--- config.mk ---
export PLATFORM = ihp-sg13g2
export DESIGN_NAME = avg_window_feed_flat
export DESIGN_NICKNAME = d
export VERILOG_FILES = /design/src/rtl/avg_window_feed_if.sv /design/src/rtl/avg_window_feed.sv /design/src/flat_wrapper.sv
export SDC_FILE = /design/constraint.sdc
export NUM_CORES = 1
export LEC_CHECK = 0
export BUFFER_PORTS_ARGS = -buffer_cell sg13g2_buf_2
export CAP_MARGIN = 30
export CORE_MARGIN = 22
export CORE_UTILIZATION = 25
export DETAILED_ROUTE_END_ITERATION = 6
export PLACE_DENSITY = 0.49
export SETUP_SLACK_MARGIN = 0.02
export SLEW_MARGIN = 40
export SYNTH_ARGS = -nofsm -noshare
export SYNTH_HDL_FRONTEND = slang
export SYNTH_SLANG_ARGS = --single-unit
--- constraint.sdc ---
create_clock -name clk -period 4.48 [get_ports clk]
set_clock_uncertainty 0.1 [all_clocks]
set_input_delay 0.896 -clock clk [delete_from_list [all_inputs] [get_ports clk]]
set_output_delay 0.896 -clock clk [all_outputs]
set_load 0.01 [all_outputs]
--- src/rtl/avg_window_feed_if.sv ---
// avg_window_feed_if: sample/feedback bundle for the windowed averager.
// The master side supplies samples, window length, overrun clear and the
// divider's quotient. The slave side (the averager) returns the divider
// operands and the average with its status flags.
//
// Handshake: there is no back-pressure. A sample is consumed on every
// rising clk edge where sample_valid is high. avg_valid is a one-cycle
// pulse qualifying avg_out. dividend/divisor are level outputs that only
// change when a completed window is launched toward the divider.
interface avg_window_feed_if;
  logic signed [15:0] sample_in;
  logic               sample_valid;
  logic [15:0]        win_len;
  logic               ovr_clr;
  logic [31:0]        dividend;
  logic [15:0]        divisor;
  logic [31:0]        quotient;
  logic signed [15:0] avg_out;
  logic               avg_valid;
  logic               busy;
  logic               overrun;

  modport master (
    output sample_in, sample_valid, win_len, ovr_clr, quotient,
    input  dividend, divisor, avg_out, avg_valid, busy, overrun
  );

  modport slave (
    input  sample_in, sample_valid, win_len, ovr_clr, quotient,
    output dividend, divisor, avg_out, avg_valid, busy, overrun
  );
endinterface

--- src/rtl/avg_window_feed.sv ---
// avg_window_feed: windowed sample averager feeding a shift-subtract divider.
// Signed 16-bit samples are summed over a programmable window. A finished
// window is launched to the divider as a stable dividend/divisor pair; after
// SETTLE cycles the divider's quotient is captured and emitted as a one-cycle
// valid average. Accumulation keeps running while the divider is busy, so a
// window that completes during the wait is dropped and flagged as overrun.
//
// Optional feature macro: AVG_ROUND_EN
//   defined   - launched dividend is biased by len>>1 away from zero so the
//               truncating divider rounds to nearest, ties away from zero.
//   undefined - launched dividend is the raw sum (truncation toward zero).
//
// SETTLE must be at least 36: the divider needs 35 edges after an operand
// change before its quotient is valid.
module avg_window_feed #(
  parameter int unsigned SETTLE = 40
) (
  input  logic            clk,
  input  logic            rst,
  avg_window_feed_if.slave bus,
  output logic            state_dbg
);

  localparam int unsigned WCW      = $clog2(SETTLE + 1);
  localparam logic [WCW-1:0] SETTLE_W = WCW'(SETTLE);

  typedef enum logic {
    S_IDLE = 1'b0,
    S_WAIT = 1'b1
  } state_t;

  state_t state, state_n;

  // Accumulation side
  logic [31:0] acc;
  logic [15:0] cnt;
  logic [15:0] len;

  // Divider wait counter; counts edges since launch
  logic [WCW-1:0] wc;

  // Combinational helpers
  logic [15:0] wl_sat;
  logic [15:0] eff_len;
  logic [31:0] sum_full;
  logic [31:0] half_len;
  logic [31:0] launch_sum;
  logic        last;
  logic        capture;
  logic        launch;
  logic        drop;

  // Upper quotient bits are never needed: the average always fits 16 bits.
  logic unused_quotient_hi;
  assign unused_quotient_hi = ^bus.quotient[31:16];

  assign state_dbg = state;
  assign bus.busy  = (state == S_WAIT);

  // Window bookkeeping: effective length, running sum and launch decisions.
  // While cnt is 0 a new window is about to start, so the length comes
  // straight from win_len; afterwards the latched copy is used.
  always_comb begin
    wl_sat   = (bus.win_len == 16'd0) ? 16'd1 : bus.win_len;
    eff_len  = (cnt == 16'd0) ? wl_sat : len;
    sum_full = acc + {{16{bus.sample_in[15]}}, bus.sample_in};
    half_len = {17'd0, eff_len[15:1]};
    last     = bus.sample_valid && (cnt == (eff_len - 16'd1));
    capture  = (state == S_WAIT) && (wc == SETTLE_W);
    launch   = last && ((state == S_IDLE) || capture);
    drop     = last && !launch;
  end

  // Dividend presented at launch; optional bias turns truncation into rounding.
  always_comb begin
`ifdef AVG_ROUND_EN
    launch_sum = sum_full[31] ? (sum_full - half_len) : (sum_full + half_len);
`else
    launch_sum = sum_full;
`endif
  end

  // Wait-state FSM next-state logic.
  always_comb begin
    state_n = state;
    case (state)
      S_IDLE: if (launch) state_n = S_WAIT;
      S_WAIT: if (capture && !launch) state_n = S_IDLE;
      default: state_n = S_IDLE;
    endcase
  end

  // Wait-state FSM register.
  always_ff @(posedge clk or posedge rst) begin
    if (rst) state <= S_IDLE;
    else     state <= state_n;
  end

  // Accumulator, sample count and latched window length.
  always_ff @(posedge clk or posedge rst) begin
    if (rst) begin
      acc <= 32'd0;
      cnt <= 16'd0;
      len <= 16'd1;
    end else if (bus.sample_valid) begin
      if (last) begin
        acc <= 32'd0;
        cnt <= 16'd0;
        len <= wl_sat;
      end else begin
        acc <= sum_full;
        cnt <= cnt + 16'd1;
        len <= eff_len;
      end
    end else if (cnt == 16'd0) begin
      len <= wl_sat;
    end
  end

  // Divider operands: only touched when a window is launched, so they stay
  // stable for the full divider latency.
  always_ff @(posedge clk or posedge rst) begin
    if (rst) begin
      bus.dividend <= 32'd0;
      bus.divisor  <= 16'd1;
    end else if (launch) begin
      bus.dividend <= launch_sum;
      bus.divisor  <= eff_len;
    end
  end

  // Wait counter: restarts at 1 on launch, free-runs while waiting.
  always_ff @(posedge clk or posedge rst) begin
    if (rst)                  wc <= '0;
    else if (launch)          wc <= WCW'(1);
    else if (state == S_WAIT) wc <= wc + WCW'(1);
  end

  // Quotient capture and the one-cycle valid pulse.
  always_ff @(posedge clk or posedge rst) begin
    if (rst) begin
      bus.avg_out   <= 16'sd0;
      bus.avg_valid <= 1'b0;
    end else begin
      bus.avg_valid <= capture;
      if (capture) bus.avg_out <= bus.quotient[15:0];
    end
  end

  // Sticky overrun flag; a new drop outranks a simultaneous clear.
  always_ff @(posedge clk or posedge rst) begin
    if (rst)              bus.overrun <= 1'b0;
    else if (drop)        bus.overrun <= 1'b1;
    else if (bus.ovr_clr) bus.overrun <= 1'b0;
  end

endmodule

--- src/flat_wrapper.sv ---
// flat-port wrapper written by rule: the top's interface ports become plain ports
module avg_window_feed_flat 
#(
  parameter int unsigned SETTLE = 40
)
  (clk, rst, state_dbg, bus_sample_in, bus_sample_valid, bus_win_len, bus_ovr_clr, bus_quotient, bus_dividend, bus_divisor, bus_avg_out, bus_avg_valid, bus_busy, bus_overrun);
  avg_window_feed_if bus_i ();
  input  logic clk;
  input  logic rst;
  output logic state_dbg;
  input wire logic [$bits(bus_i.sample_in)-1:0] bus_sample_in;
  input wire logic [$bits(bus_i.sample_valid)-1:0] bus_sample_valid;
  input wire logic [$bits(bus_i.win_len)-1:0] bus_win_len;
  input wire logic [$bits(bus_i.ovr_clr)-1:0] bus_ovr_clr;
  input wire logic [$bits(bus_i.quotient)-1:0] bus_quotient;
  output wire logic [$bits(bus_i.dividend)-1:0] bus_dividend;
  output wire logic [$bits(bus_i.divisor)-1:0] bus_divisor;
  output wire logic [$bits(bus_i.avg_out)-1:0] bus_avg_out;
  output wire logic [$bits(bus_i.avg_valid)-1:0] bus_avg_valid;
  output wire logic [$bits(bus_i.busy)-1:0] bus_busy;
  output wire logic [$bits(bus_i.overrun)-1:0] bus_overrun;
  assign bus_i.sample_in = bus_sample_in;
  assign bus_i.sample_valid = bus_sample_valid;
  assign bus_i.win_len = bus_win_len;
  assign bus_i.ovr_clr = bus_ovr_clr;
  assign bus_i.quotient = bus_quotient;
  assign bus_dividend = bus_i.dividend;
  assign bus_divisor = bus_i.divisor;
  assign bus_avg_out = bus_i.avg_out;
  assign bus_avg_valid = bus_i.avg_valid;
  assign bus_busy = bus_i.busy;
  assign bus_overrun = bus_i.overrun;
  avg_window_feed #(.SETTLE(SETTLE)) u_core (.clk(clk), .rst(rst), .bus(bus_i), .state_dbg(state_dbg));
endmodule
---- Word level (Yosys, flattened, before mapping) ----
Cells that the tools add are included.
word-level totals
  latch bits .............................. 0
  RAM bits ................................ 0
  output and inout bits ................... 68
  memories ................................ 0
  bits of input ports ..................... 68
  bits in read-only memories .............. 0
  bits in registers ....................... 137
  logic and storage cells ................. 41
operators by class
  div/mod/pow operators ................... 0
  equal/unequal tests ..................... 2
  multipliers ............................. 0
  shift operators ......................... 0
  bitwise logic cells ..................... 1
  mux-type cells .......................... 13
  $lt $le $gt $ge ......................... 0
  reductions and logical operators ........ 11
  add/sub/neg operators ................... 4
operators with widths
  cell                                                count
  two-way mux 16 bit                                  5
  adder 32 bit                                        1
  zero test 16 bit                                    2
  two-way mux 32 bit                                  1
  adder 16 x 1 -> 16 bit, second input constant       1
  equality test 16 bit                                1
  subtractor 16 x 1 -> 16 bit, second input constant  1
  two-way mux 6 bit                                   2
  adder 6 x 1 -> 6 bit, second input constant         1
  equality test 6 bit, second input constant          1
  logical AND 1 bit                                   5
  two-way mux 1 bit                                   4
  nonzero test 2 bit                                  2
  one-hot mux 1 bit (2 select lines)                  1
  zero test 1 bit                                     1
  logical OR 1 bit                                    1
  inverter 1 bit                                      1

---- Depth between registers and ports, before layout ----
Gate-level depths: netlist of run 1.
  depth in word-level cells ............... 11
  mapped depth ............................ 17

---- Worst setup path after synthesis of run 1 ----
No wires, ideal clock.
  path type ............................... input to register
  from .................................... input bus_win_len[11]
  to ...................................... register, netlist name u_core.bus.dividend[17]
  data required time ...................... 4,258 ps
  data arrival time ....................... 2,602 ps
  path buffers ............................ 4
  cell stages on the path ................. 14
  path slack .............................. 1,656 ps
  cell sequence ........................... buf_1 > nor4_2 > and4_1 > or4_1 > buf_2 > nand2_1 > xnor2_1 > or4_1 > nor4_1 > and4_1 > buf_2 > and2_1 > buf_2 > mux2_1
on the way
  cells in the longest elaborated chain, start to end .. 7
ends and longest elaborated chain
  item                             line                   text
  start: declaration               flat_wrapper.sv:13     input wire logic [$bits(bus_i.win_len)-1:0] bus_win_len;
  zero test 16 bit                 avg_window_feed.sv:64  wl_sat = (bus.win_len == 16'd0) ? 16'd1 : bus.win_len;
  two-way mux 16 bit (*)           avg_window_feed.sv:64
  two-way mux 16 bit (*)           --
  subtractor 16 x 1 -> 16 bit (*)  avg_window_feed.sv:68  last = bus.sample_valid && (cnt == (eff_len - 16'd1));
  equality test 16 bit (*)         avg_window_feed.sv:68
  logical AND 1 bit (*)            avg_window_feed.sv:68
  logical AND 1 bit (*)            avg_window_feed.sv:70  launch = last && ((state == S_IDLE) || capture);
Every way passes the cells marked *; elsewhere a longest branch is shown, timed or not.
A chain may end at the register's enable or synchronous reset.

---- Final worst setup path of run 1 ----
  from .................................... register u_core.cnt[12]
  to ...................................... register u_core.len[6]
on the way
  cells in the longest elaborated chain, start to end .. 7
ends and longest elaborated chain
  item                         line                                           text
  start: declaration           avg_window_feed.sv:36                          logic [15:0] cnt;
  start signal: assignment     avg_window_feed.sv:112                         cnt <= cnt + 16'd1;
  zero test 16 bit             avg_window_feed.sv:65, avg_window_feed.sv:115
  two-way mux 16 bit           --
  subtractor 16 x 1 -> 16 bit  avg_window_feed.sv:68
  equality test 16 bit         avg_window_feed.sv:68
  logical AND 1 bit            avg_window_feed.sv:68
  two-way mux 16 bit           avg_window_feed.sv:106                         if (last) begin
  two-way mux 16 bit (*)       avg_window_feed.sv:105                         end else if (bus.sample_valid) begin
  end signal: assignment       avg_window_feed.sv:109                         len <= wl_sat;
  end signal: assignment       avg_window_feed.sv:113                         len <= eff_len;
  end signal: assignment       avg_window_feed.sv:116                         len <= wl_sat;
  end: declaration             avg_window_feed.sv:37                          logic [15:0] len;
Marks and branches as above.

==> flow_metrics.tcl, run 1 <==
set metrics [dict create \
    port_buffers 119 \
    area_delta_synth_final_pct 14.7 \
    drive_above_1_share 0.162 \
    period_share 0.761 \
    clkTransAtPathRegs_ns 0.03 \
    final_nets 1156 \
    dp_slack_ns 0.814 \
    cap_violations 0 \
    fin_area_um2 17900 \
    initial_core_util 0.254 \
    die-area_um2 86200 \
    dr.pass1.iters 4 \
    drt_iter0_markers 326 \
    viasPerCell 6.29 \
    synth_cell_types 34 \
    synth_xor_xnor_area_share 0.0690 \
    post-dp-hpwl_um 26600 \
    antenna_found_initial 0 \
    critPathMaxFanout 8 \
    yosys_warnings 1 \
    metal2_length_um 18400 \
    antenna_left 0 \
    cts-root-buf "buf_8" \
    cts_buffers 49 \
    rrSetupSlack_ns 1.07 \
    max-slew-margin-rel 0.859 \
    dp.cells 1037 \
    critical_path.max_stage_delay_ns 0.32 \
    critPathSlowestCell "nand4_1" \
    insertion_delay_ns 0.38 \
    setup_viol 0 \
    cp-end-kind "flop" \
    irDropWorstVdd_mv 3.46 \
    worst_path_most_repeated_cell "buf_1" \
    cp-start-kind "flop" \
    grt_pass1_vias 7349 \
    postPlaceCellArea_um2 16300 \
    run_status "finished, violations left" \
    synth_seq_cells 137 \
    grt_util_metal3 0.0889 \
    final.setup.tns_ns 0 \
    cts_max_path_buffers 3 \
    cts-hold-fix-buffers 0 \
    syn_avg_cell_area_um2 16.7 \
    grt_pass1_wl_um 52100 \
    synth-compound-area-share 0.0889 \
    dr_wl_metal3_um 15900 \
    finalWeightedCongestion 0.501 \
    drv_fanout 1 \
    violations "fanout limit" \
    leakagePower_nw 2810 \
    drc 0 \
    synthSimpleGateAreaFrac 0.214 \
    seq_area_frac_synth 0.431 \
    num_tap_cells 0 \
    synth_comb_area_leader "simple AND/OR/NAND/NOR gates" \
    worst_slack_ns 1.07 \
    routed_wl_um 34600 \
    hp-class "flop to flop" \
    antennaDiodeCount 0 \
    postCtsSetupBuffers 0 \
    final_cells 1095 \
    muxShareOfSynthArea 0.130 \
    power_mw 4.29 \
    fp.coreArea_um2 61200 \
    power_density_nw_per_um2 240 \
    die_y_um 294 \
    cts_resized 0 \
    grtUsagemetal4 0 \
    num_io_pins 136 \
    cts_tree "built" \
    period_minus_slack_ns 3.41 \
    hold_viol_final 0 \
    synth_nets 1000 \
    finalMaxSlewViolations 0 \
    grt_util_metal2 0.128 \
    num_vias 6885 \
    grt_start_max_net_pins 17 \
    cp.required_ns 4.64 \
    grt_setup_unrepaired "no" \
    dieWidth_um 294 \
    critPathKind "flop to flop" \
    fp-row-count 65 \
    gr-usage-all-layers 0.0533 \
    h-tree-depth 5 \
    route.metal4.wl_um 342 \
    fmax_mhz 293 \
    worstMarginPinSlew_ns 0.354 \
    crit_chain "nor4_2, nand4_1, buf_1, buf_1, mux2_1, xor2_1, nor2b_1, mux4_1, mux2_1, buf_1, nand2_2, nand2_2, buf_1, mux2_1" \
    grt_overflow 0 \
    netlist_instances 932 \
    syn-cell-area_um2 15600 \
    top_usage_layer "Metal2" \
    arrival_ns 3.57 \
    clkSinkCount 137 \
    wl_per_cell_um 31.6 \
]
==> synth_stat cells <==
| master | number | share of area |
|---|---|---|
| or4_1 | 5 | 0.0047 |
| a22oi_1 | 13 | 0.0091 |
| buf_8 | 7 | 0.011 |
| and3_1 | 4 | 0.0033 |
| a21oi_2 | 1 | 0.00093 |
| mux4_1 | 2 | 0.0049 |
| nand2_1 | 74 | 0.035 |
| nand3b_1 | 5 | 0.0041 |
| buf_1 | 46 | 0.021 |
| and4_1 | 6 | 0.0056 |
| nor2b_1 | 6 | 0.0035 |
| o21ai_1 | 53 | 0.031 |
| or2_1 | 15 | 0.0087 |
| nor4_2 | 5 | 0.0070 |
| nor3_2 | 1 | 0.0010 |
| a21o_1 | 30 | 0.024 |
| nor3_1 | 33 | 0.019 |
| nand2_2 | 2 | 0.0014 |
| nor4_1 | 16 | 0.011 |
| buf_4 | 12 | 0.011 |
| buf_2 | 21 | 0.012 |
| or3_1 | 19 | 0.016 |
| mux2_1 | 107 | 0.12 |
| xnor2_1 | 50 | 0.047 |
| dfrbpq_1 | 137 | 0.43 |
| nor2_1 | 61 | 0.028 |
| nand3_1 | 44 | 0.026 |
| a21oi_1 | 26 | 0.015 |
| inv_1 | 34 | 0.012 |
| a221oi_1 | 9 | 0.0084 |
| nand2b_1 | 12 | 0.0070 |
| and2_1 | 28 | 0.016 |
| nand4_1 | 24 | 0.017 |
| xor2_1 | 24 | 0.022 |
==> through the flow <==
| stage | util | hold WS (ns) |
|---|---|---|
| 2_1_floorplan | - | 0.185 |
| 3_3_place_gp | 0.266 | 0.173 |
| 3_5_place_dp | 0.266 | 0.177 |
| 4_1_cts | 0.292 | 0.184 |
| 5_1_grt | 0.292 | 0.195 |
| 6_report | 0.292 | 0.181 |
==> critical path: cells and delay by family, from the launching register on <==
kind / cells / cell delay [ns]
simple gates: 5 / 1.12
buf+inv: 4 / 0.86
mux: 4 / 0.79
flops: 1 / 0.25
xor+xnor: 1 / 0.19
==> kinds of logic (layout without fill, tap and decap cells) <==
group,Yosys count,in the layout
flip-flops,137,137
multiplexers,109,109
AO/OA/AOI/OAI,132,132
AND/OR/NAND/NOR,360,360
buffers and inverters,120,283
XOR/XNOR,74,74
==> layout by cell type (no fill, tap or decap), drive strengths merged, types with 9 or more instances in the layout <==
cell and n:
a221oi 9, nor2 61, xor2 24, inv 43
nor4 21, a21o 30, o21ai 53, dfrbpq 137
nand2 76, nor3 34, nand3 44, a21oi 27
buf 240, xnor2 50, nand2b 12, nand4 24
or3 19, mux2 107, or2 15, a22oi 13
and2 28
==> power breakdown <==
group | switching [mW] | internal, mW | total [mW]
Sequential | 0.128 | 1.82 | 1.95
Combinational | 0.421 | 0.372 | 0.794
Clock | 0.479 | 1.06 | 1.55
Total | 1.03 | 3.26 | 4.29
==> state kept, by name (all words and copies together), names as in the netlist <==
name	flops
u_core.bus.dividend	32
u_core.cnt	16
u_core.bus.busy	1
u_core.bus.avg_out	16
u_core.bus.divisor	16
u_core.bus.overrun	1
u_core.wc	6
u_core.bus.avg_valid	1
u_core.len	16
u_core.acc	32
==> layer usage <==
metal	up-vias	share of wire
Metal1	3666	-
Metal2	3165	0.53
Metal3	54	0.46
Metal4	0	0.0099
Metal5	-	0
==> worst paths after layout <==
kind                                                 to                    start  cells after the start
worst max-delay path                      u_core.len[6]           u_core.cnt[12]                     14
worst min-delay path            u_core.bus.dividend[28]  u_core.bus.dividend[28]                      2
worst max register to register            u_core.len[6]           u_core.cnt[12]                     14
worst min register to register  u_core.bus.dividend[28]  u_core.bus.dividend[28]                      2
max in group asynchronous         u_core.bus.divisor[9]                      rst                      6
min in group asynchronous                u_core.acc[27]                      rst                      2
==> area by class of cell <==
cell class              instances  area (µm²)
repair buffers                191        1600
inverters                      34         185
clock buffers                  49        1500
clock inverters                 9        49.0
flip-flops and latches        137        6710
fillers                      4099       43400
multi-input cells             675        7810
(Power assumes the default switching activity.)
==> run 2: changes to the inputs <==
==> constraint.sdc (replaced) <==
create_clock -name clk -period 3.2 [get_ports clk]
set_clock_uncertainty 0.1 [all_clocks]
set_input_delay 0.64 -clock clk [delete_from_list [all_inputs] [get_ports clk]]
set_output_delay 0.64 -clock clk [all_outputs]
set_load 0.01 [all_outputs]
==> run 2 against run 1 <==
Net effect: the run still ends with fanout limit unresolved; largest power group unchanged; sequential cell count did not move; count of clock-buffer cells in the layout unchanged; worst setup slack worse by 0.65 ns; critical endpoint is now u_core.bus.dividend[26]; highest routed layer unchanged.
==> flow_metrics.tcl, run 2 (synthesis results as in run 1) <==
set metrics [dict create \
    run_status "finished, violations left" \
    violations "fanout limit" \
    cts_buffers 49 \
    viasPerCell 6.27 \
    wl_per_cell_um 31.1 \
    multi_input_area_um2 7810 \
    postPlaceCellArea_um2 16500 \
    num_vias 6948 \
    antenna_found_initial 0 \
    r2r_start "u_core.cnt[5]" \
    critPathSlowestCell "and4_1" \
    drive_above_1_share 0.177 \
    routed_wl_um 34400 \
    grt_setup_unrepaired "no" \
    fp-row-count 65 \
    dr.pass1.iters 4 \
    drc 0 \
    cp.required_ns 3.35 \
    antennaDiodeCount 0 \
    cts_resized 0 \
    post-dp-hpwl_um 26600 \
    critPathMaxFanout 8 \
    hp-class "flop to flop" \
    final_cell_mix "137 x dfrbpq_1, 130 x buf_2, 107 x mux2_1" \
    cts_max_path_buffers 3 \
    die-area_um2 86200 \
    worstMarginPinSlew_ns 0.340 \
    num_tap_cells 0 \
    period_minus_slack_ns 2.77 \
    gr-usage-all-layers 0.0531 \
    area_delta_synth_final_pct 16.1 \
    fmax_mhz 360 \
    port_buffers 119 \
    cp-end-kind "flop" \
    finalMaxSlewViolations 0 \
    min_from "u_core.bus.dividend[10]" \
    leakagePower_nw 2800 \
    arrival_ns 2.93 \
    n_fill_cell 4076 \
    cp-startpoint "u_core.cnt[5]" \
    worst_slack_ns 0.426 \
    cts_tree "built" \
    fin_area_um2 18100 \
    period_share 0.867 \
    top_regs "u_core.acc: 32 flops, u_core.bus.dividend: 32 flops" \
    cts-root-buf "buf_8" \
    grt_pass1_vias 7394 \
    h-tree-depth 5 \
    crit_chain "nor4_2, nand4_1, buf_4, buf_2, buf_1, nand3_1, a22oi_1, or4_1, nand4_1, and4_1, buf_1, buf_1, nand4_1, mux2_1, nand2_1" \
    cts-hold-fix-buffers 0 \
    insertion_delay_ns 0.38 \
    fp.coreArea_um2 61200 \
    setup_viol 0 \
    drt_iter0_markers 291 \
    post-route-util 0.295 \
    ff_latch_area_um2 6710 \
    grt_start_max_net_pins 17 \
    cap_violations 0 \
    num_io_pins 136 \
    critical_path.max_stage_delay_ns 0.31 \
    grt_pass1_wl_um 52200 \
    max-slew-margin-rel 0.864 \
    irDropWorstVdd_mv 3.89 \
    initial_core_util 0.254 \
    clkSinkCount 137 \
    drv_fanout 1 \
    die_y_um 294 \
    clkTransAtPathRegs_ns 0.03 \
    dieWidth_um 294 \
    dp_slack_ns 0.132 \
    hold_viol_final 0 \
    power_density_nw_per_um2 333 \
    final.setup.tns_ns 0 \
    final_nets 1170 \
    finalWeightedCongestion 0.497 \
    antenna_left 0 \
    final_common_cell "dfrbpq_1" \
    grt_overflow 0 \
    critPathKind "flop to flop" \
    cp-start-kind "flop" \
]
run 2: cell types whose count changed in the layout (fill, tap and decap cells not counted), sizes merged:
cell and delta:
buf +14
run 2: timing repair:
action	in CTS	in global routing
hold endpoints to repair	0	0
setup endpoints to repair	0	2
setup buffers	0	1
run 2: critical path, delay by kind of cell, from the launching register on:
| family | cells | cell delay (ns) |
|---|---|---|
| DFF | 1 | 0.23 |
| AOI/OAI and AO/OA | 1 | 0.15 |
| muxes | 1 | 0.15 |
| buffers and inverters | 5 | 0.76 |
| and+or+nand+nor | 8 | 1.25 |
run 2: layout make-up:
| type | instances | share of cell area |
|---|---|---|
| Sequential cell | 137 | 0.371 |
| Multi-Input combinational cell | 675 | 0.432 |
| Clock buffer | 49 | 0.0832 |
| Inverter | 34 | 0.0103 |
| Timing Repair Buffer | 205 | 0.100 |
| Clock inverter | 9 | 0.00271 |
run 2: per-stage QoR:
step | hold slack (ns) | power, mW | std cells
after floorplan | 0.185 | 3.62 | 932
after global placement | 0.174 | 3.87 | 1050
after detailed placement | 0.176 | 3.88 | 1050
after CTS | 0.184 | 6.07 | 1108
after global routing | 0.203 | 6.30 | 1109
final | 0.181 | 6.02 | 1109
run 2: path summary, 6_finish.rpt:
| check | to | slack [ns] | depth (start not counted) |
|---|---|---|---|
| hold reg to reg | u_core.bus.dividend[10] | 0.18 | 2 |
| hold / removal | u_core.bus.dividend[10] | 0.18 | 2 |
| max in group asynchronous | u_core.bus.divisor[9] | 1.71 | 5 |
| setup / recovery | u_core.bus.dividend[26] | 0.43 | 15 |
| setup reg to reg | u_core.bus.dividend[26] | 0.43 | 15 |
| min in group asynchronous | u_core.acc[26] | 0.65 | 3 |
run 2: where the power goes:
| group | total [mW] | switching [mW] | internal [mW] |
|---|---|---|---|
| registers | 2.73 | 0.179 | 2.55 |
| logic | 1.13 | 0.601 | 0.527 |
| clock network | 2.16 | 0.663 | 1.49 |
| total | 6.02 | 1.44 | 4.57 |
run 2: layer usage:
metal   track usage  part of all wire  wire [µm]  vias up
Metal5            0                 0          0        -
Metal4            0             0.012        407        0
Metal3       0.0881              0.45      15700       72
Metal2        0.128              0.53      18400     3180
Metal1            -                 -          -     3696
==> run 3: changes to the inputs <==
--- a/config.mk
+++ b/config.mk
@@ -5,14 +5,14 @@
 export SDC_FILE = /design/constraint.sdc
 export NUM_CORES = 1
 export LEC_CHECK = 0
-export BUFFER_PORTS_ARGS = -buffer_cell sg13g2_buf_2
+export BUFFER_PORTS_ARGS = -buffer_cell sg13g2_buf_1
 export CAP_MARGIN = 30
 export CORE_MARGIN = 22
 export CORE_UTILIZATION = 25
 export DETAILED_ROUTE_END_ITERATION = 6
 export PLACE_DENSITY = 0.49
 export SETUP_SLACK_MARGIN = 0.02
-export SLEW_MARGIN = 40
+export SLEW_MARGIN = 10
 export SYNTH_ARGS = -nofsm -noshare
 export SYNTH_HDL_FRONTEND = slang
 export SYNTH_SLANG_ARGS = --single-unit
==> run 3 against run 2 <==
Net effect: final area is 0.81% lower; largest cell class unchanged; count of clock-buffer cells in the layout unchanged; the run still ends with fanout limit unresolved; combinational power about the same; sequential cell count unchanged.
==> flow_metrics.tcl, run 3 (synthesis results as in run 1) <==
set metrics [dict create \
    run_status "finished, violations left" \
    violations "fanout limit" \
    num_vias 6995 \
    hold_slack_ns 0.178 \
    grt_pass1_vias 7497 \
    initial_core_util 0.254 \
    final_nets 1176 \
    antennaDiodeCount 0 \
    final_common_cell "buf_1" \
    drv_fanout 1 \
    num_io_pins 136 \
    irDropWorstVdd_mv 4.77 \
    cp.required_ns 3.35 \
    fmax_mhz 357 \
    clockPowerShare 0.359 \
    clkTransAtPathRegs_ns 0.02 \
    num_tap_cells 0 \
    holdPathStages 2 \
    p_int_mw 4.56 \
    area_delta_synth_final_pct 15.1 \
    cts_tree "built" \
    grt_overflow 0 \
    power_mw 6.00 \
    period_share 0.875 \
    cp-start-kind "flop" \
    critPathMaxFanout 8 \
    drive_above_1_share 0.0709 \
    final.setup.tns_ns 0 \
    worstMarginPinSlew_ns 0.372 \
    finalWeightedCongestion 0.496 \
    crit_chain "nor4_2, nand4_1, buf_4, buf_1, or4_1, a21o_1, or3_1, a22oi_1, and4_1, buf_1, buf_1, nand4_1, mux2_1, nand2_1" \
    hold_viol_final 0 \
    setup_viol 0 \
    grt_setup_unrepaired "no" \
    gr-usage-all-layers 0.0530 \
    die-area_um2 86200 \
    cts_max_path_buffers 3 \
    final_cell_mix "191 x buf_1, 137 x dfrbpq_1, 107 x mux2_1" \
    ff_latch_area_um2 6710 \
    cap_violations 0 \
    power_density_nw_per_um2 335 \
    final_cells 1115 \
    grt_start_max_net_pins 17 \
    cts-root-buf "buf_8" \
    critical_path.max_stage_delay_ns 0.27 \
    rr_worst_depth 14 \
    drc 0 \
    port_buffers 119 \
    fp.coreArea_um2 61200 \
    p_switching_mw 1.44 \
    fp-row-count 65 \
    leakagePower_nw 2790 \
    insertion_delay_ns 0.38 \
    critPathSlowestCell "or4_1" \
    multi_input_area_um2 7810 \
    switching_share 0.240 \
    h-tree-depth 5 \
    top_regs "u_core.acc: 32 flops, u_core.bus.dividend: 32 flops" \
    clkSinkCount 137 \
    dp.cells 1056 \
    antenna_left 0 \
    dieWidth_um 294 \
    max-slew-margin-rel 0.852 \
    dr.pass1.iters 4 \
    wl_per_cell_um 30.7 \
    pwr-share-comb 0.186 \
    worst_path_most_repeated_cell "buf_1" \
    critPathKind "flop to flop" \
    finalMaxSlewViolations 0 \
    post-dp-hpwl_um 26400 \
    routed_wl_um 34200 \
    p_seq_frac 0.455 \
    drt_iter0_markers 289 \
    viasPerCell 6.27 \
    die_y_um 294 \
    cp-end-kind "flop" \
    hp-class "flop to flop" \
    arrival_ns 2.95 \
    n_fill_cell 4152 \
    antenna_found_initial 0 \
    post-route-util 0.293 \
    period_minus_slack_ns 2.80 \
    grt_pass1_wl_um 52300 \
    rrSetupSlack_ns 0.40 \
    cts_buffers 49 \
]
## run 3: changes by cell type in the layout (fill, tap and decap cells not counted)
cell   previous run  this run
buf_2           130         9
buf_1            68       191
buf_4             3         7
## run 3: power by group through the flow
stage               clock (mW)  sequential (mW)  combinational (mW)
finish                    2.16             2.73                1.11
global route              2.29             2.76                1.24
CTS                       2.20             2.73                1.13
detailed placement           0             2.75                1.12
global placement             0             2.75                1.11
floorplan                    0             2.63               0.989
## run 3: routing by layer
layer   global-route usage  routed length (µm)  part of all wire
Metal5                   0                   0                 0
Metal4                   0                 506             0.015
Metal3              0.0885               15900              0.46
Metal2               0.127               17900              0.52
## run 3: final cells by class
| cell class | count | area share |
|---|---|---|
| inverter | 34 | 0.0104 |
| multi-input combinational | 675 | 0.436 |
| clock buffer | 49 | 0.0839 |
| sequential | 137 | 0.375 |
| clock inverter | 9 | 0.00273 |
| timing repair buffer | 211 | 0.0928 |
## run 3: path summary, 6_finish.rpt
kind                                    startpoint                       to
setup / recovery                     u_core.cnt[5]  u_core.bus.dividend[27]
hold / removal             u_core.bus.dividend[28]  u_core.bus.dividend[28]
setup reg to reg                     u_core.cnt[5]  u_core.bus.dividend[27]
hold reg to reg            u_core.bus.dividend[28]  u_core.bus.dividend[28]
max in group asynchronous                      rst   u_core.bus.dividend[4]
min in group asynchronous                      rst       u_core.bus.overrun
## run 3: critical path: cells and delay by family (launching register included)
kind / cells / cell delay [ns]
buffers and inverters: 4 / 0.70
and+or+nand+nor: 7 / 1.25
AOI/OAI and AO/OA: 2 / 0.24
muxes: 1 / 0.15
DFF: 1 / 0.23
## run 3: timing repair
action,in CTS,in global routing
endpoints found under the setup margin,0,3
gates resized for setup,0,0
hold buffers,0,0
setup buffers,0,1
## run 3: through the flow
step	cell area, µm²	setup WS [ns]
floorplan	15600	0.632
global placement	16400	0.154
global route	17900	0.156
CTS	17900	0.196
detailed placement	16400	0.0999
finish	17900	0.400
